==> src/rtl/bsa_pkg.sv <==
// Shared constants and types for barrel_shift_arbiter: widths, op codes,
// requester IDs, FSM states and the latched command record.
package bsa_pkg;

    localparam int DATA_W  = 4;
    localparam int SHAMT_W = 2;
    localparam int OP_W    = 3;

    localparam logic [OP_W-1:0] OP_SLL = 3'b000;
    localparam logic [OP_W-1:0] OP_SRL = 3'b001;
    localparam logic [OP_W-1:0] OP_ROL = 3'b010;
    localparam logic [OP_W-1:0] OP_ROR = 3'b011;
    localparam logic [OP_W-1:0] OP_SRA = 3'b100;

    localparam logic ID_A = 1'b0;
    localparam logic ID_B = 1'b1;

    typedef enum logic [1:0] {
        ST_IDLE = 2'b00,
        ST_EXEC = 2'b01,
        ST_HOLD = 2'b10
    } state_e;

    typedef struct packed {
        logic [OP_W-1:0]    op;
        logic [SHAMT_W-1:0] shamt;
        logic [DATA_W-1:0]  data;
        logic               id;
    } cmd_t;

endpackage

==> src/rtl/barrel_shift4.sv <==
// Combinational 4-bit shifter: shift-by-1 stage followed by shift-by-2 stage.
// Defining BSA_ARITH_EN adds op 100 (SRA); otherwise op 100 is reported illegal.
module barrel_shift4
    import bsa_pkg::*;
(
    input  logic [OP_W-1:0]    op,
    input  logic [SHAMT_W-1:0] shamt,
    input  logic [DATA_W-1:0]  data,
    output logic [DATA_W-1:0]  result,
    output logic               err
);

    logic [DATA_W-1:0] stage1_s;
    logic [DATA_W-1:0] stage2_s;

    // Op legality decode
    always_comb begin
        err = 1'b1;
        case (op)
            OP_SLL:  err = 1'b0;
            OP_SRL:  err = 1'b0;
            OP_ROL:  err = 1'b0;
            OP_ROR:  err = 1'b0;
`ifdef BSA_ARITH_EN
            OP_SRA:  err = 1'b0;
`endif
            default: err = 1'b1;
        endcase
    end

    // Stage 1: shift by one position when shamt[0] is set
    always_comb begin
        stage1_s = data;
        if (shamt[0]) begin
            case (op)
                OP_SLL:  stage1_s = {data[2:0], 1'b0};
                OP_SRL:  stage1_s = {1'b0, data[3:1]};
                OP_ROL:  stage1_s = {data[2:0], data[3]};
                OP_ROR:  stage1_s = {data[0], data[3:1]};
`ifdef BSA_ARITH_EN
                OP_SRA:  stage1_s = {data[3], data[3:1]};
`endif
                default: stage1_s = 4'b0000;
            endcase
        end else begin
            stage1_s = data;
        end
    end

    // Stage 2: shift by two positions when shamt[1] is set; sign bit survives stage 1
    always_comb begin
        stage2_s = stage1_s;
        if (shamt[1]) begin
            case (op)
                OP_SLL:  stage2_s = {stage1_s[1:0], 2'b00};
                OP_SRL:  stage2_s = {2'b00, stage1_s[3:2]};
                OP_ROL:  stage2_s = {stage1_s[1:0], stage1_s[3:2]};
                OP_ROR:  stage2_s = {stage1_s[1:0], stage1_s[3:2]};
`ifdef BSA_ARITH_EN
                OP_SRA:  stage2_s = {{2{stage1_s[3]}}, stage1_s[3:2]};
`endif
                default: stage2_s = 4'b0000;
            endcase
        end else begin
            stage2_s = stage1_s;
        end
    end

    // Illegal ops always yield a zero result
    always_comb begin
        if (err) begin
            result = 4'b0000;
        end else begin
            result = stage2_s;
        end
    end

endmodule

==> src/rtl/barrel_shift_arbiter.sv <==
// Round-robin arbiter sharing one barrel_shift4 between requesters A and B,
// with an IDLE/EXEC/HOLD sequencer and a registered, ID-tagged result port.
// Optional SRA support is enabled by defining BSA_ARITH_EN.
module barrel_shift_arbiter
    import bsa_pkg::*;
(
    input  logic               clk,
    input  logic               rst,
    input  logic               a_valid,
    output logic               a_ready,
    input  logic [OP_W-1:0]    a_op,
    input  logic [SHAMT_W-1:0] a_shamt,
    input  logic [DATA_W-1:0]  a_data,
    input  logic               b_valid,
    output logic               b_ready,
    input  logic [OP_W-1:0]    b_op,
    input  logic [SHAMT_W-1:0] b_shamt,
    input  logic [DATA_W-1:0]  b_data,
    output logic               out_valid,
    input  logic               out_ready,
    output logic [DATA_W-1:0]  out_data,
    output logic               out_id,
    output logic               out_err,
    output logic               busy
);

    state_e            state_r;
    state_e            state_next_s;
    logic              last_grant_r;
    cmd_t              cmd_r;
    logic [DATA_W-1:0] out_data_r;
    logic              out_id_r;
    logic              out_err_r;

    logic              grant_a_s;
    logic              grant_b_s;
    logic              a_ready_s;
    logic              b_ready_s;
    logic              out_valid_s;
    logic              busy_s;
    logic              accept_s;
    logic [DATA_W-1:0] shift_result_s;
    logic              shift_err_s;

    barrel_shift4 u_shift (
        .op     (cmd_r.op),
        .shamt  (cmd_r.shamt),
        .data   (cmd_r.data),
        .result (shift_result_s),
        .err    (shift_err_s)
    );

    // Round-robin pick: on a tie the requester not granted last time wins
    always_comb begin
        grant_a_s = 1'b0;
        grant_b_s = 1'b0;
        if (a_valid && b_valid) begin
            if (last_grant_r == ID_B) begin
                grant_a_s = 1'b1;
            end else begin
                grant_b_s = 1'b1;
            end
        end else if (a_valid) begin
            grant_a_s = 1'b1;
        end else if (b_valid) begin
            grant_b_s = 1'b1;
        end else begin
            grant_a_s = 1'b0;
            grant_b_s = 1'b0;
        end
    end

    assign accept_s = (a_ready_s && a_valid) || (b_ready_s && b_valid);

    // FSM state register
    always_ff @(posedge clk or posedge rst) begin
        if (rst) begin
            state_r <= ST_IDLE;
        end else begin
            state_r <= state_next_s;
        end
    end

    // FSM next-state logic
    always_comb begin
        state_next_s = state_r;
        case (state_r)
            ST_IDLE: begin
                if (accept_s) begin
                    state_next_s = ST_EXEC;
                end else begin
                    state_next_s = ST_IDLE;
                end
            end
            ST_EXEC: state_next_s = ST_HOLD;
            ST_HOLD: begin
                if (out_ready) begin
                    state_next_s = ST_IDLE;
                end else begin
                    state_next_s = ST_HOLD;
                end
            end
            default: state_next_s = ST_IDLE;
        endcase
    end

    // FSM outputs; ready is also masked by rst so nothing is offered during reset
    always_comb begin
        a_ready_s   = 1'b0;
        b_ready_s   = 1'b0;
        out_valid_s = 1'b0;
        busy_s      = 1'b0;
        case (state_r)
            ST_IDLE: begin
                a_ready_s = grant_a_s && !rst;
                b_ready_s = grant_b_s && !rst;
            end
            ST_EXEC: busy_s = 1'b1;
            ST_HOLD: begin
                busy_s      = 1'b1;
                out_valid_s = 1'b1;
            end
            default: begin
                busy_s      = 1'b0;
                out_valid_s = 1'b0;
            end
        endcase
    end

    // Command latch and grant history, updated only on an accepted transfer
    always_ff @(posedge clk or posedge rst) begin
        if (rst) begin
            last_grant_r <= ID_B;
            cmd_r.op     <= 3'b000;
            cmd_r.shamt  <= 2'b00;
            cmd_r.data   <= 4'b0000;
            cmd_r.id     <= ID_A;
        end else if (accept_s) begin
            if (grant_b_s) begin
                last_grant_r <= ID_B;
                cmd_r.op     <= b_op;
                cmd_r.shamt  <= b_shamt;
                cmd_r.data   <= b_data;
                cmd_r.id     <= ID_B;
            end else begin
                last_grant_r <= ID_A;
                cmd_r.op     <= a_op;
                cmd_r.shamt  <= a_shamt;
                cmd_r.data   <= a_data;
                cmd_r.id     <= ID_A;
            end
        end else begin
            last_grant_r <= last_grant_r;
            cmd_r        <= cmd_r;
        end
    end

    // Result register, loaded in EXEC and frozen through HOLD
    always_ff @(posedge clk or posedge rst) begin
        if (rst) begin
            out_data_r <= 4'b0000;
            out_id_r   <= 1'b0;
            out_err_r  <= 1'b0;
        end else if (state_r == ST_EXEC) begin
            out_data_r <= shift_result_s;
            out_id_r   <= cmd_r.id;
            out_err_r  <= shift_err_s;
        end else begin
            out_data_r <= out_data_r;
            out_id_r   <= out_id_r;
            out_err_r  <= out_err_r;
        end
    end

    assign a_ready   = a_ready_s;
    assign b_ready   = b_ready_s;
    assign out_valid = out_valid_s;
    assign busy      = busy_s;
    assign out_data  = out_data_r;
    assign out_id    = out_id_r;
    assign out_err   = out_err_r;

endmodule

==> config.mk <==
export PLATFORM = ihp-sg13g2
export DESIGN_NAME = barrel_shift_arbiter
export DESIGN_NICKNAME = d
export VERILOG_FILES = /design/src/rtl/bsa_pkg.sv /design/src/rtl/barrel_shift4.sv /design/src/rtl/barrel_shift_arbiter.sv
export SDC_FILE = /design/constraint.sdc
export NUM_CORES = 1
export LEC_CHECK = 0
export ABC_CLOCK_PERIOD_IN_PS = 1550
export BUFFER_PORTS_ARGS = -buffer_cell sg13g2_buf_4
export CAP_MARGIN = 20
export CORE_ASPECT_RATIO = 1.25
export CORE_MARGIN = 25
export CORE_UTILIZATION = 35
export CTS_BUF_LIST = sg13g2_buf_4 sg13g2_buf_8 sg13g2_buf_16
export CTS_CLUSTER_DIAMETER = 80
export DETAILED_ROUTE_END_ITERATION = 10
export SYNTH_ARGS = -nofsm -noshare
export SYNTH_HDL_FRONTEND = slang
export SYNTH_SLANG_ARGS = --single-unit
==> constraint.sdc <==
create_clock -name clk -period 1.55 [get_ports clk]
set_clock_uncertainty 0.05 [all_clocks]
set_input_delay 0 -clock clk [delete_from_list [all_inputs] [get_ports clk]]
set_output_delay 0 -clock clk [all_outputs]
set_load 0.005 [all_outputs]
==> flow_metrics.env, run 1 <==
export IMPL_start_util_pct=36.03
export IMPL_grt_overflow_total=0
export IMPL_ant_nets=0
export IMPL_reg2reg_to="cmd_r[7]$_DFFE_PP0P_"
export IMPL_internal_power_mw=1.412
export IMPL_boundaryPins=33
export IMPL_cap_viol_max_count=0
export IMPL_cp_max_fo=6
export IMPL_die_w_um=114.8
export IMPL_netlist_area_um2=1840
export IMPL_timing_slew_headroom_pct=88.77
export IMPL_finalNonFillerCells=150
export IMPL_cpLargestDelayFamily="simple AND/OR/NAND/NOR gates"
export IMPL_grt_max_degree=9
export IMPL_grt_pass1_wl_mm=5.824
export IMPL_cts_buffers=5
export IMPL_reg2reg_from="state_r[0]$_DFF_PP0_"
export IMPL_outcome="complete, no violations"
export IMPL_cts_hold_buf=9
export IMPL_cp_arrival_ps=1350
export IMPL_drive_gt1_share_pct=27.33
export IMPL_ys_ff_latch=19
export IMPL_die_y_um=131.1
export IMPL_crit_start="state_r[0]$_DFF_PP0_"
export IMPL_clock_path_buffers=2
export IMPL_pwr_share_seq_pct=57.9
export IMPL_grt_antenna_before_repair=0
export IMPL_hold_ws_ps=12.74
export IMPL_clkTransAtPathRegs_ps=40
export IMPL_taps=0
export IMPL_reg2reg_depth=5
export IMPL_synth_fp_nets=124
export IMPL_row_count=21
export IMPL_grt_use_total_pct=3.620
export IMPL_r2r_slack_ps=210
export IMPL_die_area_um2=15050
export IMPL_cp_start_kind="flop"
export IMPL_avgSynthCellArea_um2=18.22
export IMPL_p_leak_nw=181.7
export IMPL_cp_cell_sequence="nor3_2 > and3_1 > a22oi_1 > dlygate4sd3_1 > o21ai_1"
export IMPL_port_buffers=32
export IMPL_cts_resized=0
export IMPL_post_cts_setup_buffers=0
export IMPL_setup_violations=0
export IMPL_syn_to_final_growth_pct=36.19
export IMPL_vias=830
export IMPL_ir_drop_mv=7.240
export IMPL_fin_ws_ps=213.6
export IMPL_fmax_ghz=0.7483
export IMPL_yosysSeqAreaShare_pct=50.60
export IMPL_drv_slew=0
export IMPL_synth_warnings=1
export IMPL_cp_required_ps=1560
export IMPL_path_buf_inv=1
export IMPL_cts_sink_count=19
export IMPL_vias_per_cell=5.533
export IMPL_grt_pass1_vias=891
export IMPL_drc=0
export IMPL_critPathKind="reg2reg"
export IMPL_hold_viol=0
export IMPL_clockPowerShare_pct=12.4
export IMPL_fin_crit_ps=1336
export IMPL_rsz0062_at_grt="false"
export IMPL_clock_latency_ps=190
export IMPL_combPwrFrac_pct=29.7
export IMPL_synth_cells=101
export IMPL_crit_cells=5
export IMPL_gp_congestion=0.4914
export IMPL_dp_hpwl_mm=3.067
export IMPL_hold_path_class="in2reg"
export IMPL_netSwitchingFraction_pct=22.95
export IMPL_cp_slowest_stage_delay_ps=400
export IMPL_drt_iter0_markers=37
export IMPL_powerDensity_nw_per_um2=731.5
export IMPL_power_switching_uw=420.7
export IMPL_dr_pass1_iters=3
export IMPL_fin_nets=174
export IMPL_worst_setup_path_end_kind="flop"
export IMPL_diodes=0
export IMPL_place_inst=135
export IMPL_coreArea_um2=5106
export IMPL_dp_worst_setup_slack_ps=521.8
export IMPL_cts_tree="built"
export IMPL_crit_end="cmd_r[7]$_DFFE_PP0P_"
export IMPL_netlist_cell_type_count=21
export IMPL_cp_slowest_cell="dlygate4sd3_1"
export IMPL_cts_max_level=2
export IMPL_root_buffer="buf_4"
export IMPL_wl_per_cell_um=24.69
export IMPL_tns_ps=0
export IMPL_totalWireLength_mm=3.704
export IMPL_hold_start="a_data[2]"
export IMPL_drv_fanout=0
export IMPL_worst_slew_pin_slew_ps=281.6
export IMPL_period_share_pct=86.22
==> power groups by stage <==
stage / Sequential (mW) / Combinational, mW / Clock [mW]
global placement: 1.06 / 0.522 / 0
global route: 1.09 / 0.604 / 0.250
finish: 1.06 / 0.544 / 0.227
detailed placement: 1.07 / 0.531 / 0
CTS: 1.06 / 0.552 / 0.234
floorplan: 1.03 / 0.364 / 0
==> Yosys cell counts <==
| library cell | instances | area share, % |
|---|---|---|
| a21o_1 | 1 | 0.69 |
| a21oi_1 | 3 | 1.5 |
| a22oi_1 | 7 | 4.1 |
| and3_1 | 2 | 1.4 |
| buf_4 | 3 | 2.4 |
| buf_8 | 1 | 1.3 |
| dfrbpq_1 | 19 | 51 |
| inv_1 | 6 | 1.8 |
| inv_4 | 1 | 0.59 |
| mux2_1 | 14 | 14 |
| nand2_1 | 7 | 2.8 |
| nand2_2 | 1 | 0.59 |
| nand2b_1 | 9 | 4.4 |
| nand2b_2 | 1 | 0.79 |
| nand3_1 | 4 | 2.0 |
| nand3b_1 | 1 | 0.69 |
| nor2_1 | 1 | 0.39 |
| nor2b_1 | 6 | 3.0 |
| nor3_1 | 3 | 1.5 |
| nor3_2 | 1 | 0.89 |
| o21ai_1 | 10 | 4.9 |
==> per-layer routing <==
metal   routed length [um]  GRT usage (%)  vias up
Metal2                2204          9.469      359
Metal5                   0              0        -
Metal4                  13              0        0
Metal3                1487          5.387        4
Metal1                   -              -      467
==> final cells by class <==
cell class	instances	area [um^2]
clock buffer	5	72.58
multi-input combinational	71	798.3
timing repair buffer	47	655.0
inverter	7	43.55
fill	294	2600
sequential	19	930.8
clock inverter	1	5.443
==> logic make-up (layout without fill, tap and decap cells) <==
logic type	Yosys count	count (layout)	synth area share (%)
AOI/OAI and AO/OA	21	21	11.23
buffers and inverters	11	60	6.017
DFF	19	19	50.60
muxes	14	14	13.81
and+or+nand+nor	36	36	18.35
==> registers in the layout, summed over array words and instances (netlist names) <==
register      count
out_id            1
out_err           1
out_data          4
last_grant_r      1
cmd_r            10
state_r           2
==> worst register-to-register path: cells and delay by family (launching register included) <==
kind            cells  stage delay (ps)
flops               1              200
compound gates      2              140
buf+inv             1              400
simple gates        2              420
==> worst min-delay path by stage <==
| stage | end | slack, ps | cells past startpoint |
|---|---|---|---|
| floorplan | state_r[1]$_DFF_PP0_ | 30 | 1 |
| global placement | state_r[1]$_DFF_PP0_ | 110 | 2 |
| detailed placement | state_r[1]$_DFF_PP0_ | 110 | 2 |
| CTS | cmd_r[3]$_DFFE_PP0P_ | 2 | 3 |
| global route | cmd_r[3]$_DFFE_PP0P_ | 20 | 3 |
| finish | cmd_r[3]$_DFFE_PP0P_ | 10 | 3 |
==> per-stage QoR <==
step / util (%) / cell area [um^2] / total power, mW
after global placement: 44.67 / 2281 / 1.583
after CTS: 49.08 / 2506 / 1.849
after detailed placement: 44.67 / 2281 / 1.602
final: 49.08 / 2506 / 1.833
after floorplan: - / 1840 / 1.395
after global routing: 49.08 / 2506 / 1.939
==> cells in the final DEF, fill, tap and decap left out <==
cell and n:
a21o_1 1, a21oi_1 3, a22oi_1 7, and3_1 2, buf_1 6, buf_4 37
dfrbpq_1 19, dlygate4sd3_1 9, inv_1 7, inv_4 1, mux2_1 14, nand2_1 7
nand2_2 1, nand2b_1 9, nand2b_2 1, nand3_1 4, nand3b_1 1, nor2_1 1
nor2b_1 6, nor3_1 3, nor3_2 1, o21ai_1 10
(Power assumes the default switching activity.)
==> inputs of run 2 (changes only) <==
Settings changed: CAP_MARGIN 20 to not set, CORE_ASPECT_RATIO 1.25 to not set.
==> run 2 against run 1 <==
Effect of this change: sequential share of layout area is 0.13 points lower; utilization grew 2.3 points; global-route usage about the same; final cell count is the same; critical endpoint is now cmd_r[3]$_DFFE_PP0P_; die area shrank 0.30%; clock power increased by 3%; critical path type unchanged; largest power group unchanged; clock-buffer cell count unchanged; sequential power is essentially flat.
==> flow_metrics.env, run 2 (synthesized netlist as in run 1, its figures left out) <==
export IMPL_ant_nets=0
export IMPL_cts_tree="built"
export IMPL_combPwrFrac_pct=29.4
export IMPL_place_inst=134
export IMPL_fin_crit_ps=1333
export IMPL_cp_required_ps=1560
export IMPL_totalWireLength_mm=3.745
export IMPL_worst_slew_pin_slew_ps=288.2
export IMPL_fin_nets=174
export IMPL_die_y_um=122.5
export IMPL_clock_latency_ps=190
export IMPL_cts_hold_buf=10
export IMPL_netSwitchingFraction_pct=23.15
export IMPL_start_util_pct=37.56
export IMPL_setup_violations=0
export IMPL_clockPowerShare_pct=12.7
export IMPL_cp_arrival_ps=1340
export IMPL_grt_antenna_before_repair=0
export IMPL_critPathKind="reg2reg"
export IMPL_die_w_um=122.5
export IMPL_grt_use_total_pct=3.628
export IMPL_regMostFlops="cmd_r"
export IMPL_cp_start_kind="flop"
export IMPL_tns_ps=0
export IMPL_crit_cells=5
export IMPL_cts_buffers=5
export IMPL_cts_sink_count=19
export IMPL_period_share_pct=86.02
export IMPL_clock_path_buffers=2
export IMPL_diodes=0
export IMPL_worst_setup_path_end_kind="flop"
export IMPL_hold_path_class="in2reg"
export IMPL_post_cts_setup_buffers=0
export IMPL_syn_to_final_growth_pct=36.69
export IMPL_drv_fanout=0
export IMPL_pwr_share_seq_pct=57.9
export IMPL_cts_max_level=2
export IMPL_drive_gt1_share_pct=27.33
export IMPL_dp_hpwl_mm=3.019
export IMPL_cp_max_fo=6
export IMPL_boundaryPins=33
export IMPL_ir_drop_mv=8.191
export IMPL_wl_metal4_um=12
export IMPL_drv_slew=0
export IMPL_root_buffer="buf_4"
export IMPL_die_area_um2=15010
export IMPL_clkTransAtPathRegs_ps=40
export IMPL_num_fill_cells=283
export IMPL_reg2reg_depth=5
export IMPL_coreArea_um2=4899
export IMPL_dr_pass1_iters=3
export IMPL_layout_common_cells="buf_4, dfrbpq_1, mux2_1"
export IMPL_power_switching_uw=426.3
export IMPL_outcome="complete, no violations"
export IMPL_fmax_ghz=0.7500
export IMPL_drc=0
export IMPL_largest_register_ffs=10
export IMPL_p_leak_nw=166.9
export IMPL_cp_slowest_cell="dlygate4sd3_1"
export IMPL_taps=0
export IMPL_port_buffers=32
export IMPL_power_total_mw=1.842
export IMPL_wl_metal3_mm=1.732
export IMPL_cap_viol_max_count=0
export IMPL_cpLargestDelayFamily="simple AND/OR/NAND/NOR gates"
export IMPL_finalNonFillerCells=150
export IMPL_internal_power_mw=1.415
export IMPL_drt_iter0_markers=61
export IMPL_grt_pass1_wl_mm=6.098
export IMPL_grt_overflow_total=0
export IMPL_cp_slowest_stage_delay_ps=390
export IMPL_grt_pass1_vias=931
export IMPL_cp_cell_sequence="nor3_2 > and3_1 > a22oi_1 > dlygate4sd3_1 > o21ai_1"
export IMPL_hold_depth=3
export IMPL_routedLengthmetal2_mm=1.999
export IMPL_vias_per_cell=5.613
export IMPL_powerDensity_nw_per_um2=732.3
export IMPL_fin_util_pct=51.33
export IMPL_grt_max_degree=9
export IMPL_cts_resized=0
export IMPL_row_count=18
export IMPL_path_buf_inv=1
export IMPL_rsz0062_at_grt="false"
export IMPL_wl_per_cell_um=24.97
export IMPL_final_common_cell="buf_4"
export IMPL_timing_slew_headroom_pct=88.51
export IMPL_hold_viol=0
export IMPL_gp_congestion=0.5286
export IMPL_vias=842
[run 2: changes by cell type in the layout (fill, tap and decap cells not counted)]
cell	previous run	this run
buf_1	6	5
dlygate4sd3_1	9	10
[run 2: cell type report]
type                            instances  area [um^2]  share of cell area, %
Inverter                                7        43.55                  1.732
Timing Repair Buffer                   47        664.1                  26.41
Multi-Input combinational cell         71        798.3                  31.75
Sequential cell                        19        930.8                  37.01
Clock buffer                            5        72.58                  2.886
Clock inverter                          1        5.443                 0.2165
[run 2: worst paths after layout]
check | startpoint | endpoint | slack (ps)
setup / recovery | state_r[0]$_DFF_PP0_ | cmd_r[3]$_DFFE_PP0P_ | 220
hold / removal | b_valid | last_grant_r$_DFFE_PP1P_ | 6
setup reg to reg | state_r[0]$_DFF_PP0_ | cmd_r[3]$_DFFE_PP0P_ | 220
hold reg to reg | cmd_r[0]$_DFFE_PP0P_ | cmd_r[0]$_DFFE_PP0P_ | 250
max in group asynchronous | rst | out_data[0]$_DFFE_PP0P_ | 1080
min in group asynchronous | rst | state_r[0]$_DFF_PP0_ | 60
[run 2: worst register-to-register path, stage by stage (launching register included)]
cell	delay, ps
dfrbpq_1	200
nor3_2	190
and3_1	240
a22oi_1	90
dlygate4sd3_1	390
o21ai_1	50
[run 2: power groups by stage]
stage | registers (mW) | clock network [mW] | logic (mW)
final | 1.07 | 0.234 | 0.541
after global routing | 1.09 | 0.254 | 0.600
after CTS | 1.07 | 0.237 | 0.547
after detailed placement | 1.08 | 0 | 0.520
after global placement | 1.07 | 0 | 0.512
after floorplan | 1.03 | 0 | 0.364
[run 2: layer usage]
layer   part of all wire, %  GRT usage, %  up-vias
Metal5                    0             0        -
Metal4                 0.32             0        0
Metal3                   46         5.963        4
Metal2                   53         8.860      375
Metal1                    -             -      463
[run 2: per-stage QoR]
step | instance area, um^2 | hold WS, ps | setup slack (ps)
after floorplan | 1840 | 31.85 | 721.5
after global placement | 2273 | 125.4 | 534.0
after detailed placement | 2273 | 120.1 | 492.7
after CTS | 2515 | 9.047 | 209.6
after global routing | 2515 | 34.19 | 101.7
final | 2515 | 6.238 | 216.7
